File: src/rtl/seq_serializer_pkg.sv
// Shared definitions for the parallel-to-serial front end:
// FSM state encoding and the bit-counter width helper.
package seq_serializer_pkg;

  // Two-bit encoding leaves spare codes; any of them falls back to IDLE.
  typedef enum logic [1:0] {
    ST_IDLE  = 2'b00,
    ST_SHIFT = 2'b01
  } state_t;

  // Width of the per-word bit counter (counts 0..width-1).
  function automatic int cnt_w(input int width);
    return (width < 2) ? 1 : $clog2(width);
  endfunction

endpackage

File: src/rtl/seq_serializer.sv
// Parallel-to-serial converter with a one-entry holding register so that
// back-to-back words leave as a gap-free bit stream.
//
// Handshake: a word is taken on a rising edge where load_valid && load_ready;
// load_ready depends only on registered state (low while the hold register is
// full or reset is high). On the serial side, ser_valid marks a bit that the
// downstream consumes this cycle (shift_en high while a word is in the shifter);
// when shift_en is low the current bit is held on ser_out.
module seq_serializer
  import seq_serializer_pkg::*;
#(
  parameter int WIDTH     = 8,
  parameter bit MSB_FIRST = 1'b1
) (
  input  logic             clk,
  input  logic             reset,
  input  logic [WIDTH-1:0] data_in,
  input  logic             load_valid,
  output logic             load_ready,
  input  logic             shift_en,
  output logic             ser_out,
  output logic             ser_valid,
  output logic             word_done,
  output logic [1:0]       dbg_state_o
);

  localparam int               CNT_W    = cnt_w(WIDTH);
  localparam logic [CNT_W-1:0] LAST_CNT = CNT_W'(WIDTH - 1);
  localparam logic [CNT_W-1:0] CNT_ONE  = CNT_W'(1);

  state_t           state_q;
  logic [WIDTH-1:0] shift_reg_q;
  logic [WIDTH-1:0] hold_reg_q;
  logic             hold_full_q;
  logic [CNT_W-1:0] bit_cnt_q;

  logic             in_shift;
  logic             head_bit;
  logic             last_bit;
  logic             accept;
  logic [WIDTH-1:0] shifted_d;

  // Output decode and handshake qualifiers, all forced low while reset is high.
  always_comb begin
    in_shift    = (state_q == ST_SHIFT);
    head_bit    = MSB_FIRST ? shift_reg_q[WIDTH-1] : shift_reg_q[0];
    last_bit    = (bit_cnt_q == LAST_CNT);
    shifted_d   = MSB_FIRST ? {shift_reg_q[WIDTH-2:0], 1'b0}
                            : {1'b0, shift_reg_q[WIDTH-1:1]};
    load_ready  = !reset && !hold_full_q;
    accept      = load_valid && load_ready;
    ser_valid   = !reset && in_shift && shift_en;
    ser_out     = !reset && in_shift && head_bit;
    word_done   = ser_valid && last_bit;
    dbg_state_o = state_q;
  end

  // Control FSM plus shifter, hold register and bit counter.
  always_ff @(posedge clk or posedge reset) begin
    if (reset) begin
      state_q     <= ST_IDLE;
      shift_reg_q <= '0;
      hold_reg_q  <= '0;
      hold_full_q <= 1'b0;
      bit_cnt_q   <= '0;
    end else begin
      case (state_q)
        ST_IDLE: begin
          // Hold register is always empty here, so a new word goes straight
          // into the shifter and its first bit shows up next cycle.
          if (accept) begin
            shift_reg_q <= data_in;
            bit_cnt_q   <= '0;
            state_q     <= ST_SHIFT;
          end
        end

        ST_SHIFT: begin
          if (shift_en && last_bit) begin
            // Final bit leaves now: refill from hold, else from a word
            // arriving this very cycle, else fall back to IDLE.
            bit_cnt_q <= '0;
            if (hold_full_q) begin
              shift_reg_q <= hold_reg_q;
              hold_full_q <= 1'b0;
            end else if (accept) begin
              shift_reg_q <= data_in;
            end else begin
              shift_reg_q <= shifted_d;
              state_q     <= ST_IDLE;
            end
          end else begin
            if (shift_en) begin
              shift_reg_q <= shifted_d;
              bit_cnt_q   <= bit_cnt_q + CNT_ONE;
            end
            // A word offered mid-shift (or during a stall) parks in hold.
            if (accept) begin
              hold_reg_q  <= data_in;
              hold_full_q <= 1'b1;
            end
          end
        end

        default: begin
          state_q     <= ST_IDLE;
          hold_full_q <= 1'b0;
          bit_cnt_q   <= '0;
        end
      endcase
    end
  end

endmodule

File: config.mk
export PLATFORM = ihp-sg13g2
export DESIGN_NAME = seq_serializer
export DESIGN_NICKNAME = d
export VERILOG_FILES = /design/src/rtl/seq_serializer_pkg.sv /design/src/rtl/seq_serializer.sv
export SDC_FILE = /design/constraint.sdc
export NUM_CORES = 1
export LEC_CHECK = 0
export ABC_CLOCK_PERIOD_IN_PS = 1100
export BUFFER_PORTS_ARGS = -buffer_cell sg13g2_buf_1
export CAP_MARGIN = 5
export CORE_MARGIN = 22
export CORE_UTILIZATION = 46
export DETAILED_ROUTE_END_ITERATION = 16
export GPL_TIMING_DRIVEN = 0
export PLACE_DENSITY = 0.67
export SYNTH_ARGS = -nofsm -noshare
export SYNTH_HDL_FRONTEND = slang
export SYNTH_SLANG_ARGS = --single-unit
File: constraint.sdc
create_clock -name clk -period 1.1 [get_ports clk]
set_input_delay 0.22 -clock clk [delete_from_list [all_inputs] [get_ports clk]]
set_output_delay 0.22 -clock clk [all_outputs]
set_load 0.01 [all_outputs]
==> out/qor.txt, run 1 <==
==================================================================================================
Worst endpoint required time ........................................................      0.88 ns
Total CTS buffers ...................................................................            5
Peak clock frequency supported by timing ............................................      923 MHz
Register area share after synthesis .................................................        47.5%
Vias per std cell ...................................................................         6.24
Post-route Metal2 wirelength ........................................................      2300 um
Post-synthesis cell type with the largest combined area .............................     dfrbpq_1
Synth Register Bits .................................................................           21
Summed negative setup slack over all endpoints ......................................         0 ns
Cell type with the highest occurrence count on the critical path ....................        buf_2
Worst setup skew after layout .......................................................    0.0114 ns
Sum of Metal4 wire segment lengths after detailed routing ...........................       179 um
Tapcells inserted ...................................................................            0
Final period demand of the worst path ...............................................      1.08 ns
Detailed-routing iteration count for the pre-antenna-repair pass ....................            4
Number of buffers inserted by port buffering ........................................           16
Reported net switching power ........................................................       772 uW
Leading post-synthesis cells by cell area ........................................... dfrbpq_1, mux2_1, o21ai_1
Slowest stage cell, crit path .......................................................     dfrbpq_2
Area enclosed by the die boundary ...................................................    12700 um2
Root buffer cell ....................................................................        buf_2
Power share of the clock group ......................................................         9.5%
Endpoint kind of the worst setup timing path ........................................  output port
Cell Area, Synth ....................................................................     2170 um2
Cell chain of the critical path ..................................................... nand4_1 > buf_2 > nor3_2 > buf_2
Length of routed Metal3 wiring ......................................................      1930 um
Avg Synthesized Cell Area ...........................................................     16.4 um2
Via count ...........................................................................         1098
Largest vdd supply drop .............................................................    0.00834 V
Clock transition time at the flip-flop clock pins of the worst setup and hold paths .      0.07 ns
H-tree depth reported by CTS ........................................................            2
Max-fanout violation count ..........................................................            0
Hold Crit Class ..................................................................... primary input to flip-flop
Cell internal power dissipation .....................................................      2100 uW
Setup violations, final .............................................................            0
Overall fraction of global-route tracks in use ......................................        4.91%
Type of element launching the critical path .........................................    flip-flop
Most used standard cells in the synthesized netlist ................................. dfrbpq_1, o21ai_1, inv_1
Switching share of power ............................................................        26.8%
Violation count after the first detailed-routing iteration ..........................           81
CP max stage delay ..................................................................      0.23 ns
Unrepaired setup endpoints after global routing .....................................         true
Buffering stage count on the worst path with inverters included .....................            2
Top Ports ...........................................................................           18
Count of maximum capacitance violations .............................................            0
Residual DRC ........................................................................            0
Net Count, Synth ....................................................................          144
Chip width ..........................................................................       113 um
Number of placement rows ............................................................           17
Number of global-route vias before repair ...........................................         1068
Post-synth top area share ...........................................................        47.5%
Tightest Pin Transition .............................................................     0.215 ns
Total Wirelength ....................................................................      4410 um
Run status .......................................................................... finished clean
Number of diodes ....................................................................            0
Library cells used by synthesis .....................................................           32
Hold Worst Slack ....................................................................     0.206 ns
Number of nets in the final layout ..................................................          187
TritonCTS clock tree ................................................................        built
Warning count from the yosys run ....................................................            1
Wire length of the first global-routing pass ........................................      6690 um
Pleak ...............................................................................     0.123 uW
Power consumption ...................................................................      2880 uW
Post-Synthesis Cells ................................................................          132
Drt wl/cell .........................................................................      25.1 um
GR Overflow Total ...................................................................            0
Top fanout value on the critical path ...............................................            6
Path type of the worst setup path ................................................... flip-flop to output port
Worst EP arrival ....................................................................      0.86 ns
Proportion of layout cells with a drive suffix above 1 ..............................        23.9%
Most common flop cell mapped by yosys ...............................................     dfrbpq_1
Clock sinks .........................................................................           21
Flop pwr share ......................................................................        58.4%
Clk buf depth .......................................................................            2
Starting density of the core ........................................................        49.5%
Core region area ....................................................................     4380 um2
Family of cells with the greatest summed delay on the critical path .................   flip-flops
Max Transition Viols Final ..........................................................            0
Final Cycle Share ...................................................................        98.5%
Number of placed instances, taps included ...........................................          156
Comb pwr share ......................................................................        32.0%
ANT nets after route ................................................................            0
Number of hold-repair buffers added at the cts stage ................................            0
Synth-to-Final Area Change ..........................................................        20.8%
Detailed-placement wirelength estimate ..............................................      3090 um
Number of antenna violations at the first check in global routing ...................            0
Most numerous cell in the Yosys netlist .............................................     dfrbpq_1
P per Cell Area .....................................................................  1100 nW/um2
Routability-driven placement congestion ratio .......................................        0.494
Hold Violations, Final ..............................................................            0
Largest net degree at the start of global routing ...................................            9
Slew headroom .......................................................................        91.4%
Die outline height ..................................................................       113 um
Count of placed standard cells in the final layout, fillers left out ................          176
Clk Latency, worst-skew pair ........................................................      0.21 ns
==================================================================================================
==> metrics by stage <==
step / worst slack [ns] / cell area [um2] / util [%]
6_report: 0.0161 / 2620 / 59.7
5_1_grt: -0.0286 / 2620 / 59.7
4_1_cts: -0.00330 / 2510 / 57.2
3_5_place_dp: -0.248 / 2340 / 53.4
3_3_place_gp: -0.269 / 2280 / 52.1
2_1_floorplan: 0.109 / 2170 / -
==> registers in the layout (all words and copies together) (netlist names) <==
register / count
hold_reg_q: 8
shift_reg_q: 8
bit_cnt_q: 3
dbg_state_o: 1
hold_full_q: 1
==> routing by layer <==
layer / vias to the layer above / GRT usage (%) / share of wire (%)
Metal2: 508 / 12.6 / 52
Metal3: 30 / 7.64 / 44
Metal4: 0 / 0 / 4.1
Metal1: 560 / - / -
Metal5: - / 0 / 0
==> power by group through the flow <==
stage	registers [uW]	clock network, uW	logic (uW)
2_1_floorplan	1650	0	590
3_3_place_gp	1690	0	710
4_1_cts	1690	274	821
6_report	1680	274	921
5_1_grt	1710	307	1010
3_5_place_dp	1700	0	755
==> worst paths after layout <==
check,from,endpoint,slack (ns),cells after the start
worst max-delay path,bit_cnt_q[0]$_DFFE_PP0P_,word_done,0.02,4
worst min-delay path,data_in[3],hold_reg_q[3]$_DFFE_PP0P_,0.21,2
worst max register to register,bit_cnt_q[0]$_DFFE_PP0P_,shift_reg_q[2]$_DFFE_PP0P_,0.03,7
worst min register to register,shift_reg_q[2]$_DFFE_PP0P_,shift_reg_q[2]$_DFFE_PP0P_,0.31,2
max in group asynchronous,reset,hold_reg_q[0]$_DFFE_PP0P_,0.45,3
min in group asynchronous,reset,shift_reg_q[2]$_DFFE_PP0P_,0.35,2
==> layout make-up <==
type | instances | area [um2]
buffer | 7 | 85.3
clock buffer | 5 | 45.4
clock inverter | 3 | 16.3
fill | 238 | 1760
inverter | 12 | 72.6
multi-input combinational | 89 | 996
sequential | 21 | 1040
tie | 1 | 7.26
timing repair buffer | 38 | 356
==> layout by cell type (no fill, tap or decap), drive strengths merged, types with 5 or more instances in the layout <==
| cell | netlist | layout |
|---|---|---|
| dfrbpq | 21 | 21 |
| a21oi | 5 | 5 |
| nor3 | 8 | 8 |
| nand2 | 8 | 8 |
| nor2 | 12 | 12 |
| buf | 9 | 50 |
| mux2 | 8 | 8 |
| o21ai | 15 | 15 |
| inv | 12 | 15 |
==> what timing repair did <==
action | in CTS | in global routing
gates cloned | 0 | 0
setup endpoints to repair | 11 | 19
setup buffers | 6 | 9
pin swaps | 5 | 3
resized for setup | 14 | 12
==> kinds of logic (layout without fill, tap and decap cells) <==
group | count (synthesis) | after routing | share of synthesized area [%]
compound gates | 30 | 30 | 14.4
xor+xnor | 2 | 2 | 1.34
buf+inv | 21 | 65 | 7.96
flops | 21 | 21 | 47.5
mux | 8 | 8 | 6.70
other cells | 1 | 1 | 0.335
simple gates | 49 | 49 | 21.8
Power figures use the tool's default switching activity.
==> run 2, diff against run 1 <==
==> constraint.sdc (replaced) <==
create_clock -name clk -period 1.1 [get_ports clk]
set_input_delay 0.055 -clock clk [delete_from_list [all_inputs] [get_ports clk]]
set_output_delay 0.055 -clock clk [all_outputs]
set_load 0.01 [all_outputs]
==> run 2 against run 1 <==
- register-to-register slack gained 0.02 ns
- routed wire length shrank 8.3%
- combinational power shrank 12%
- non-clock buffer count shrank 8
- count of clock-buffer cells in the layout is the same
==> out/qor.txt, run 2 (synthesized netlist as in run 1, its figures left out) <==
==================================================================================================
Run status .......................................................................... finished clean
Number of buffers inserted by port buffering ........................................           16   unchanged
Total Wirelength ....................................................................      4040 um   -8.3%
Via count ...........................................................................         1029   -6.3%
Number of global-route vias before repair ...........................................         1071   +0.28%
Detailed-routing iteration count for the pre-antenna-repair pass ....................            4   unchanged
Die outline height ..................................................................       113 um   unchanged
Commonest cells after routing, fill and taps aside .................................. buf_1, dfrbpq_1, o21ai_1
Top Ports ...........................................................................           18   unchanged
Type of element launching the critical path .........................................    flip-flop
Worst endpoint required time ........................................................      1.19 ns   +0.31 ns
Synth-to-Final Area Change ..........................................................        14.3%
Overall fraction of global-route tracks in use ......................................        4.80%   -0.12 points
Endpoint kind of the worst setup timing path ........................................    flip-flop
P per Cell Area .....................................................................  1120 nW/um2   +1.4%
Number of fill cells ................................................................          247   +3.8%
Clk Latency, worst-skew pair ........................................................      0.20 ns   about the same
Hold Violations, Final ..............................................................            0   unchanged
Top fanout value on the critical path ...............................................            8   +2
Detailed-placement wirelength estimate ..............................................      3090 um   unchanged
Peak clock frequency supported by timing ............................................      950 MHz   +3.0%
Number of hold-repair buffers added at the cts stage ................................            0   unchanged
Buffering stage count on the worst path with inverters included .....................            1   -1
Routability-driven placement congestion ratio .......................................        0.494   unchanged
Max-fanout violation count ..........................................................            0   unchanged
GR Overflow Total ...................................................................            0   unchanged
Wire length of the first global-routing pass ........................................      6570 um   -1.8%
Chip width ..........................................................................       113 um   unchanged
Cell chain of the critical path ..................................................... nand4_1 > buf_4 > nor3_2 > o21ai_1 > a21o_1
Util after Layout ...................................................................        56.5%   -3.2 points
Family of cells with the greatest summed delay on the critical path ................. simple AND/OR/NAND/NOR gates
Largest net degree at the start of global routing ...................................            9   unchanged
Count of maximum capacitance violations .............................................            0   unchanged
Final Cycle Share ...................................................................        95.7%   -2.8 points
Worst EP arrival ....................................................................      1.14 ns   +0.28 ns
Residual DRC ........................................................................            0   unchanged
Area enclosed by the die boundary ...................................................    12700 um2   unchanged
Hold Crit Class ..................................................................... primary input to flip-flop
Sum of Metal4 wire segment lengths after detailed routing ...........................       161 um   -10%
Proportion of layout cells with a drive suffix above 1 ..............................        17.9%   -6.0 points
ANT nets after route ................................................................            0   unchanged
Length of routed Metal3 wiring ......................................................      1800 um   -6.6%
Root buffer cell ....................................................................        buf_2
Total CTS buffers ...................................................................            5   unchanged
Number of antenna violations at the first check in global routing ...................            0   unchanged
TritonCTS clock tree ................................................................        built
Number of placement rows ............................................................           17   unchanged
Vias per std cell ...................................................................         6.13   -1.8%
Starting density of the core ........................................................        49.5%   unchanged
Worst setup skew after layout .......................................................   0.00825 ns   -0.00315 ns
Registers with the most flip-flops .................................................. hold_reg_q (8), shift_reg_q (8), bit_cnt_q (3)
Violation count after the first detailed-routing iteration ..........................           92   +14%
Pleak ...............................................................................     0.130 uW   +5.6%
Final period demand of the worst path ...............................................      1.05 ns   -0.0312 ns
CP max stage delay ..................................................................      0.24 ns   about the same
Tapcells inserted ...................................................................            0   unchanged
Count of placed standard cells in the final layout, fillers left out ................          168   -4.5%
Max Transition Viols Final ..........................................................            0   unchanged
Clock transition time at the flip-flop clock pins of the worst setup and hold paths .      0.07 ns   about the same
Drt wl/cell .........................................................................      24.1 um   -4.0%
Post-route Metal2 wirelength ........................................................      2080 um   -9.6%
Clk buf depth .......................................................................            2   unchanged
Most common cell after layout, fill and taps aside ..................................        buf_1
Clock sinks .........................................................................           21   unchanged
Number of nets in the final layout ..................................................          179   -4.3%
Tightest Pin Transition .............................................................     0.238 ns   +0.0236 ns
Slowest stage cell, crit path .......................................................     dfrbpq_2
Slew headroom .......................................................................        90.5%   -0.94 points
Setup violations, final .............................................................            0   unchanged
Core region area ....................................................................     4380 um2   unchanged
H-tree depth reported by CTS ........................................................            2   unchanged
Number of diodes ....................................................................            0   unchanged
Number of placed instances, taps included ...........................................          156   unchanged
Path type of the worst setup path ................................................... flip-flop to flip-flop
Largest vdd supply drop .............................................................     0.0123 V   +47%
==================================================================================================
==> run 2: timing repair <==
item | in CTS | in global routing
pin swaps | 3 | 1
endpoints found under the setup margin | 9 | 16
setup buffers | 4 | 0
gates resized for setup | 2 | 10
gates cloned | 0 | 0
==> run 2: final timing paths <==
check | startpoint | end | slack, ns | cells after the start
min in group asynchronous | reset | shift_reg_q[2]$_DFFE_PP0P_ | 0.27 | 3
setup / recovery | bit_cnt_q[0]$_DFFE_PP0P_ | shift_reg_q[6]$_DFFE_PP0P_ | 0.05 | 5
hold / removal | data_in[3] | hold_reg_q[3]$_DFFE_PP0P_ | 0.05 | 2
hold reg to reg | shift_reg_q[7]$_DFFE_PP0P_ | shift_reg_q[7]$_DFFE_PP0P_ | 0.30 | 2
max in group asynchronous | reset | hold_reg_q[7]$_DFFE_PP0P_ | 0.51 | 4
setup reg to reg | bit_cnt_q[0]$_DFFE_PP0P_ | shift_reg_q[6]$_DFFE_PP0P_ | 0.05 | 5
==> run 2: area by class of cell <==
cell class                      count  area (um2)  area share (%)
Sequential cell                    21        1040            41.8
Multi-Input combinational cell     89         965            39.0
Timing Repair Buffer               28         227            9.16
Buffer                              9         112            4.54
Inverter                           12        67.1            2.71
Clock buffer                        5        45.4            1.83
Clock inverter                      3        16.3           0.659
Tie cell                            1        7.26           0.293
==> run 2: power breakdown <==
group | total, uW | switching [uW] | internal [uW]
sequential | 1690 | 162 | 1530
clock | 266 | 167 | 99.0
combinational | 807 | 386 | 420
total | 2760 | 715 | 2050
==> run 2: stage by stage <==
| stage | setup TNS [ns] | worst slack, ns | power [uW] | area (um2) | hold slack, ns |
|---|---|---|---|---|---|
| detailed placement | -0.600 | -0.128 | 2450 | 2340 | 0.262 |
| global placement | 0 | 0.00608 | 2400 | 2280 | 0.244 |
| finish | 0 | 0.0473 | 2760 | 2480 | 0.0497 |
| floorplan | 0 | 0.192 | 2240 | 2170 | 0.145 |
| CTS | 0 | 0.00893 | 2740 | 2450 | 0.0475 |
| global route | -0.124 | -0.0316 | 2920 | 2480 | 0.0388 |
==> run 2: per-layer routing <==
metal	track usage, %	share of wire [%]
Metal2	12.2	51
Metal3	7.52	45
Metal4	0.0384	4.0
Metal5	0	0
==> run 2: worst register-to-register path, stage delays in order, from the launching register on <==
cell and delay, ns:
dfrbpq_2 0.24, nand4_1 0.15, buf_4 0.14, nor3_2 0.21, o21ai_1 0.10, a21o_1 0.11
==> run 3, diff against run 2 <==
Settings changed: ABC_AREA set to 1, ABC_CLOCK_PERIOD_IN_PS 1100 to 1200.
Clock period 1.1 ns to 1.2 ns, I/O delays scaled along.
==> run 3 against run 2 <==
- critical path type unchanged
- final area fell by 3.1%
- worst hold slack worse by 0.0085 ns
- area after synthesis is 2.3% lower
==> out/qor.txt, run 3 <==
==================================================================================================
Run status .......................................................................... finished clean
Path type of the worst setup path ................................................... flip-flop to flip-flop
Family of cells with the greatest summed delay on the critical path ................. simple AND/OR/NAND/NOR gates
Drt wl/cell .........................................................................      19.6 um   -19%
Number of antenna violations at the first check in global routing ...................            0   unchanged
Core region area ....................................................................     4350 um2   -0.70%
Hold depth ..........................................................................            3   +1
Hold Violations, Final ..............................................................            0   unchanged
Most common cell after layout, fill and taps aside ..................................      nand2_1
Clock transition time at the flip-flop clock pins of the worst setup and hold paths .      0.07 ns   about the same
P per Cell Area .....................................................................  1050 nW/um2   -6.2%
Leading post-synthesis cells by cell area ........................................... dfrbpq_1, nand2_1, a21oi_1
Length of routed Metal3 wiring ......................................................      1590 um   -12%
Clk buf depth .......................................................................            2   unchanged
Max-fanout violation count ..........................................................            0   unchanged
Largest net degree at the start of global routing ...................................            9   unchanged
Number of buffers inserted by port buffering ........................................           16   unchanged
Register Area .......................................................................     1030 um2   -0.35%
Sum of Metal4 wire segment lengths after detailed routing ...........................       142 um   -12%
Registers with the most flip-flops .................................................. hold_reg_q (8), shift_reg_q (8), bit_cnt_q (3)
Avg Synthesized Cell Area ...........................................................     14.1 um2   -14%
Die outline height ..................................................................       112 um   -0.72%
Root buffer cell ....................................................................        buf_2
Final std cell area, no fill ........................................................     2400 um2   -3.1%
Net Count, Synth ....................................................................          162   +13%
Type of element launching the critical path .........................................    flip-flop
Multi-input logic area ..............................................................      887 um2   -8.1%
Slowest stage cell, crit path .......................................................     dfrbpq_2
Most used standard cells in the synthesized netlist ................................. nand2_1, dfrbpq_1, nor2_1
Library cells used by synthesis .....................................................           20   -38%
WP depth ............................................................................            7   +2
Routability-driven placement congestion ratio .......................................        0.477   -3.4%
Post-Synthesis Cells ................................................................          150   +14%
Detailed-routing iteration count for the pre-antenna-repair pass ....................            4   unchanged
Register area share after synthesis .................................................        48.6%   +1.1 points
GR Overflow Total ...................................................................            0   unchanged
Cell Area, Synth ....................................................................     2120 um2   -2.3%
Proportion of layout cells with a drive suffix above 1 ..............................        15.4%   -2.4 points
Post-synth top area share ...........................................................        48.6%   +1.1 points
Overall fraction of global-route tracks in use ......................................        4.54%   -0.26 points
Commonest cells after routing, fill and taps aside .................................. nand2_1, buf_1, inv_1, nor2_1, dfrbpq_1
Number of nets in the final layout ..................................................          199   +11%
Vias per std cell ...................................................................         5.51   -10%
Final Cycle Share ...................................................................        90.8%   -4.9 points
CP max stage delay ..................................................................      0.22 ns   -0.02 ns
Wire length of the first global-routing pass ........................................      6340 um   -3.5%
Tightest Pin Transition .............................................................     0.226 ns   -0.0121 ns
Peak clock frequency supported by timing ............................................      918 MHz   -3.4%
Synth Register Bits .................................................................           21   unchanged
Tapcells inserted ...................................................................            0   unchanged
Most common flop cell mapped by yosys ...............................................     dfrbpq_1
Most numerous cell in the Yosys netlist .............................................      nand2_1
Area post-placement .................................................................     2280 um2   -2.8%
Largest vdd supply drop .............................................................    0.00717 V   -42%
Top Ports ...........................................................................           18   unchanged
Setup Slack @ Placement .............................................................   -0.0701 ns   +0.0579 ns
Slew headroom .......................................................................        91.0%   +0.48 points
Area enclosed by the die boundary ...................................................    12500 um2   -1.4%
Chip width ..........................................................................       112 um   -0.72%
H-tree depth reported by CTS ........................................................            2   unchanged
Number of global-route vias before repair ...........................................         1072   +0.093%
ANT nets after route ................................................................            0   unchanged
Final critical-path setup slack .....................................................     0.110 ns   +0.0628 ns
Starting density of the core ........................................................        48.6%   -0.82 points
Residual DRC ........................................................................            0   unchanged
Hold Crit Class ..................................................................... primary input to flip-flop
Worst EP arrival ....................................................................      1.16 ns   +0.02 ns
Hold Worst Slack ....................................................................    0.0413 ns   -0.00846 ns
Clk Latency, worst-skew pair ........................................................      0.19 ns   about the same
Buffering stage count on the worst path with inverters included .....................            2   +1
Number of fill cells ................................................................          267   +8.1%
Final period demand of the worst path ...............................................      1.09 ns   +0.0372 ns
Max Transition Viols Final ..........................................................            0   unchanged
Top fanout value on the critical path ...............................................            8   unchanged
Worst endpoint required time ........................................................      1.27 ns   +0.08 ns
Worst R2R Setup Slack ...............................................................      0.11 ns   +0.06 ns
Violation count after the first detailed-routing iteration ..........................           54   -41%
TritonCTS clock tree ................................................................        built
Total CTS buffers ...................................................................            5   unchanged
Detailed-placement wirelength estimate ..............................................      2890 um   -6.3%
Post-synthesis cell type with the largest combined area .............................     dfrbpq_1
Via count ...........................................................................         1035   +0.58%
Synth-to-Final Area Change ..........................................................        13.5%
Total Wirelength ....................................................................      3680 um   -9.1%
Count of maximum capacitance violations .............................................            0   unchanged
Worst setup skew after layout .......................................................   0.00692 ns   -0.00133 ns
Post-route Metal2 wirelength ........................................................      1940 um   -6.7%
Number of diodes ....................................................................            0   unchanged
Cells on worst reg2reg path .........................................................            7   +2
Pleak ...............................................................................     0.129 uW   -0.67%
Setup violations, final .............................................................            0   unchanged
Endpoint kind of the worst setup timing path ........................................    flip-flop
Clock sinks .........................................................................           21   unchanged
Warning count from the yosys run ....................................................            1   unchanged
Number of placement rows ............................................................           17   unchanged
Cell chain of the critical path ..................................................... nor3_2 > nand2_2 > nor2_2 > buf_8 > buf_2 > nand2_2 > o21ai_1
Cell type with the highest occurrence count on the critical path ....................      nand2_2
==================================================================================================
## run 3: metrics by stage
stage               utilization (%)  instances  power (uW)   TNS, ns
floorplan                         -        150        2070         0
global placement               51.3        166        2230     -1.08
detailed placement             52.3        172        2260    -0.398
CTS                            53.8        180        2500         0
global route                   55.2        188        2680  -0.00214
finish                         55.2        188        2510         0
## run 3: worst paths after layout
| kind | from | end |
|---|---|---|
| worst min register to register | shift_reg_q[7]$_DFFE_PP0P_ | shift_reg_q[7]$_DFFE_PP0P_ |
| worst min-delay path | data_in[2] | hold_reg_q[2]$_DFFE_PP0P_ |
| worst max register to register | hold_full_q$_DFFE_PP0P_ | hold_reg_q[4]$_DFFE_PP0P_ |
| min in group asynchronous | reset | hold_reg_q[7]$_DFFE_PP0P_ |
| worst max-delay path | hold_full_q$_DFFE_PP0P_ | hold_reg_q[4]$_DFFE_PP0P_ |
| max in group asynchronous | reset | hold_reg_q[3]$_DFFE_PP0P_ |
## run 3: what timing repair did
item | CTS | global route
pin swaps | 0 | 2
hold buffers | 0 | 0
endpoints found under the hold margin | 0 | 0
setup endpoints to repair | 3 | 8
resized for setup | 1 | 2
cloned | 0 | 0
setup buffers | 0 | 8
## run 3: layout make-up
class | count | area share, %
Inverter | 21 | 5.44
Sequential cell | 21 | 43.0
Timing Repair Buffer | 30 | 9.15
Clock inverter | 3 | 0.680
Tie cell | 1 | 0.302
Clock buffer | 5 | 1.89
Multi-Input combinational cell | 103 | 37.0
Buffer | 4 | 2.57
## run 3: power breakdown
group	switching, uW	internal (uW)	total [uW]
registers	138	1400	1540
logic	405	325	730
clock network	150	90.8	241
## run 3: routing by layer
layer / up-vias / GRT usage [%] / part of all wire, %
Metal4: 0 / 0 / 3.9
Metal5: - / 0 / 0
Metal1: 555 / - / -
Metal3: 20 / 7.12 / 43
Metal2: 460 / 11.6 / 53
## run 3: kinds of logic (layout without fill, tap and decap cells)
family                 Yosys count  after routing  share of synthesized area (%)
and+or+nand+nor                 80             80                           31.3
buffers and inverters           25             63                           9.09
AOI/OAI and AO/OA               22             22                           9.69
DFF                             21             21                           48.6
other                            1              1                          0.343
muxes                            1              1                          0.943
## run 3: tightest hold or removal path, stage by stage
cell and delay, ns:
buf_1 0.07, nand2_2 0.04, o21ai_1 0.04
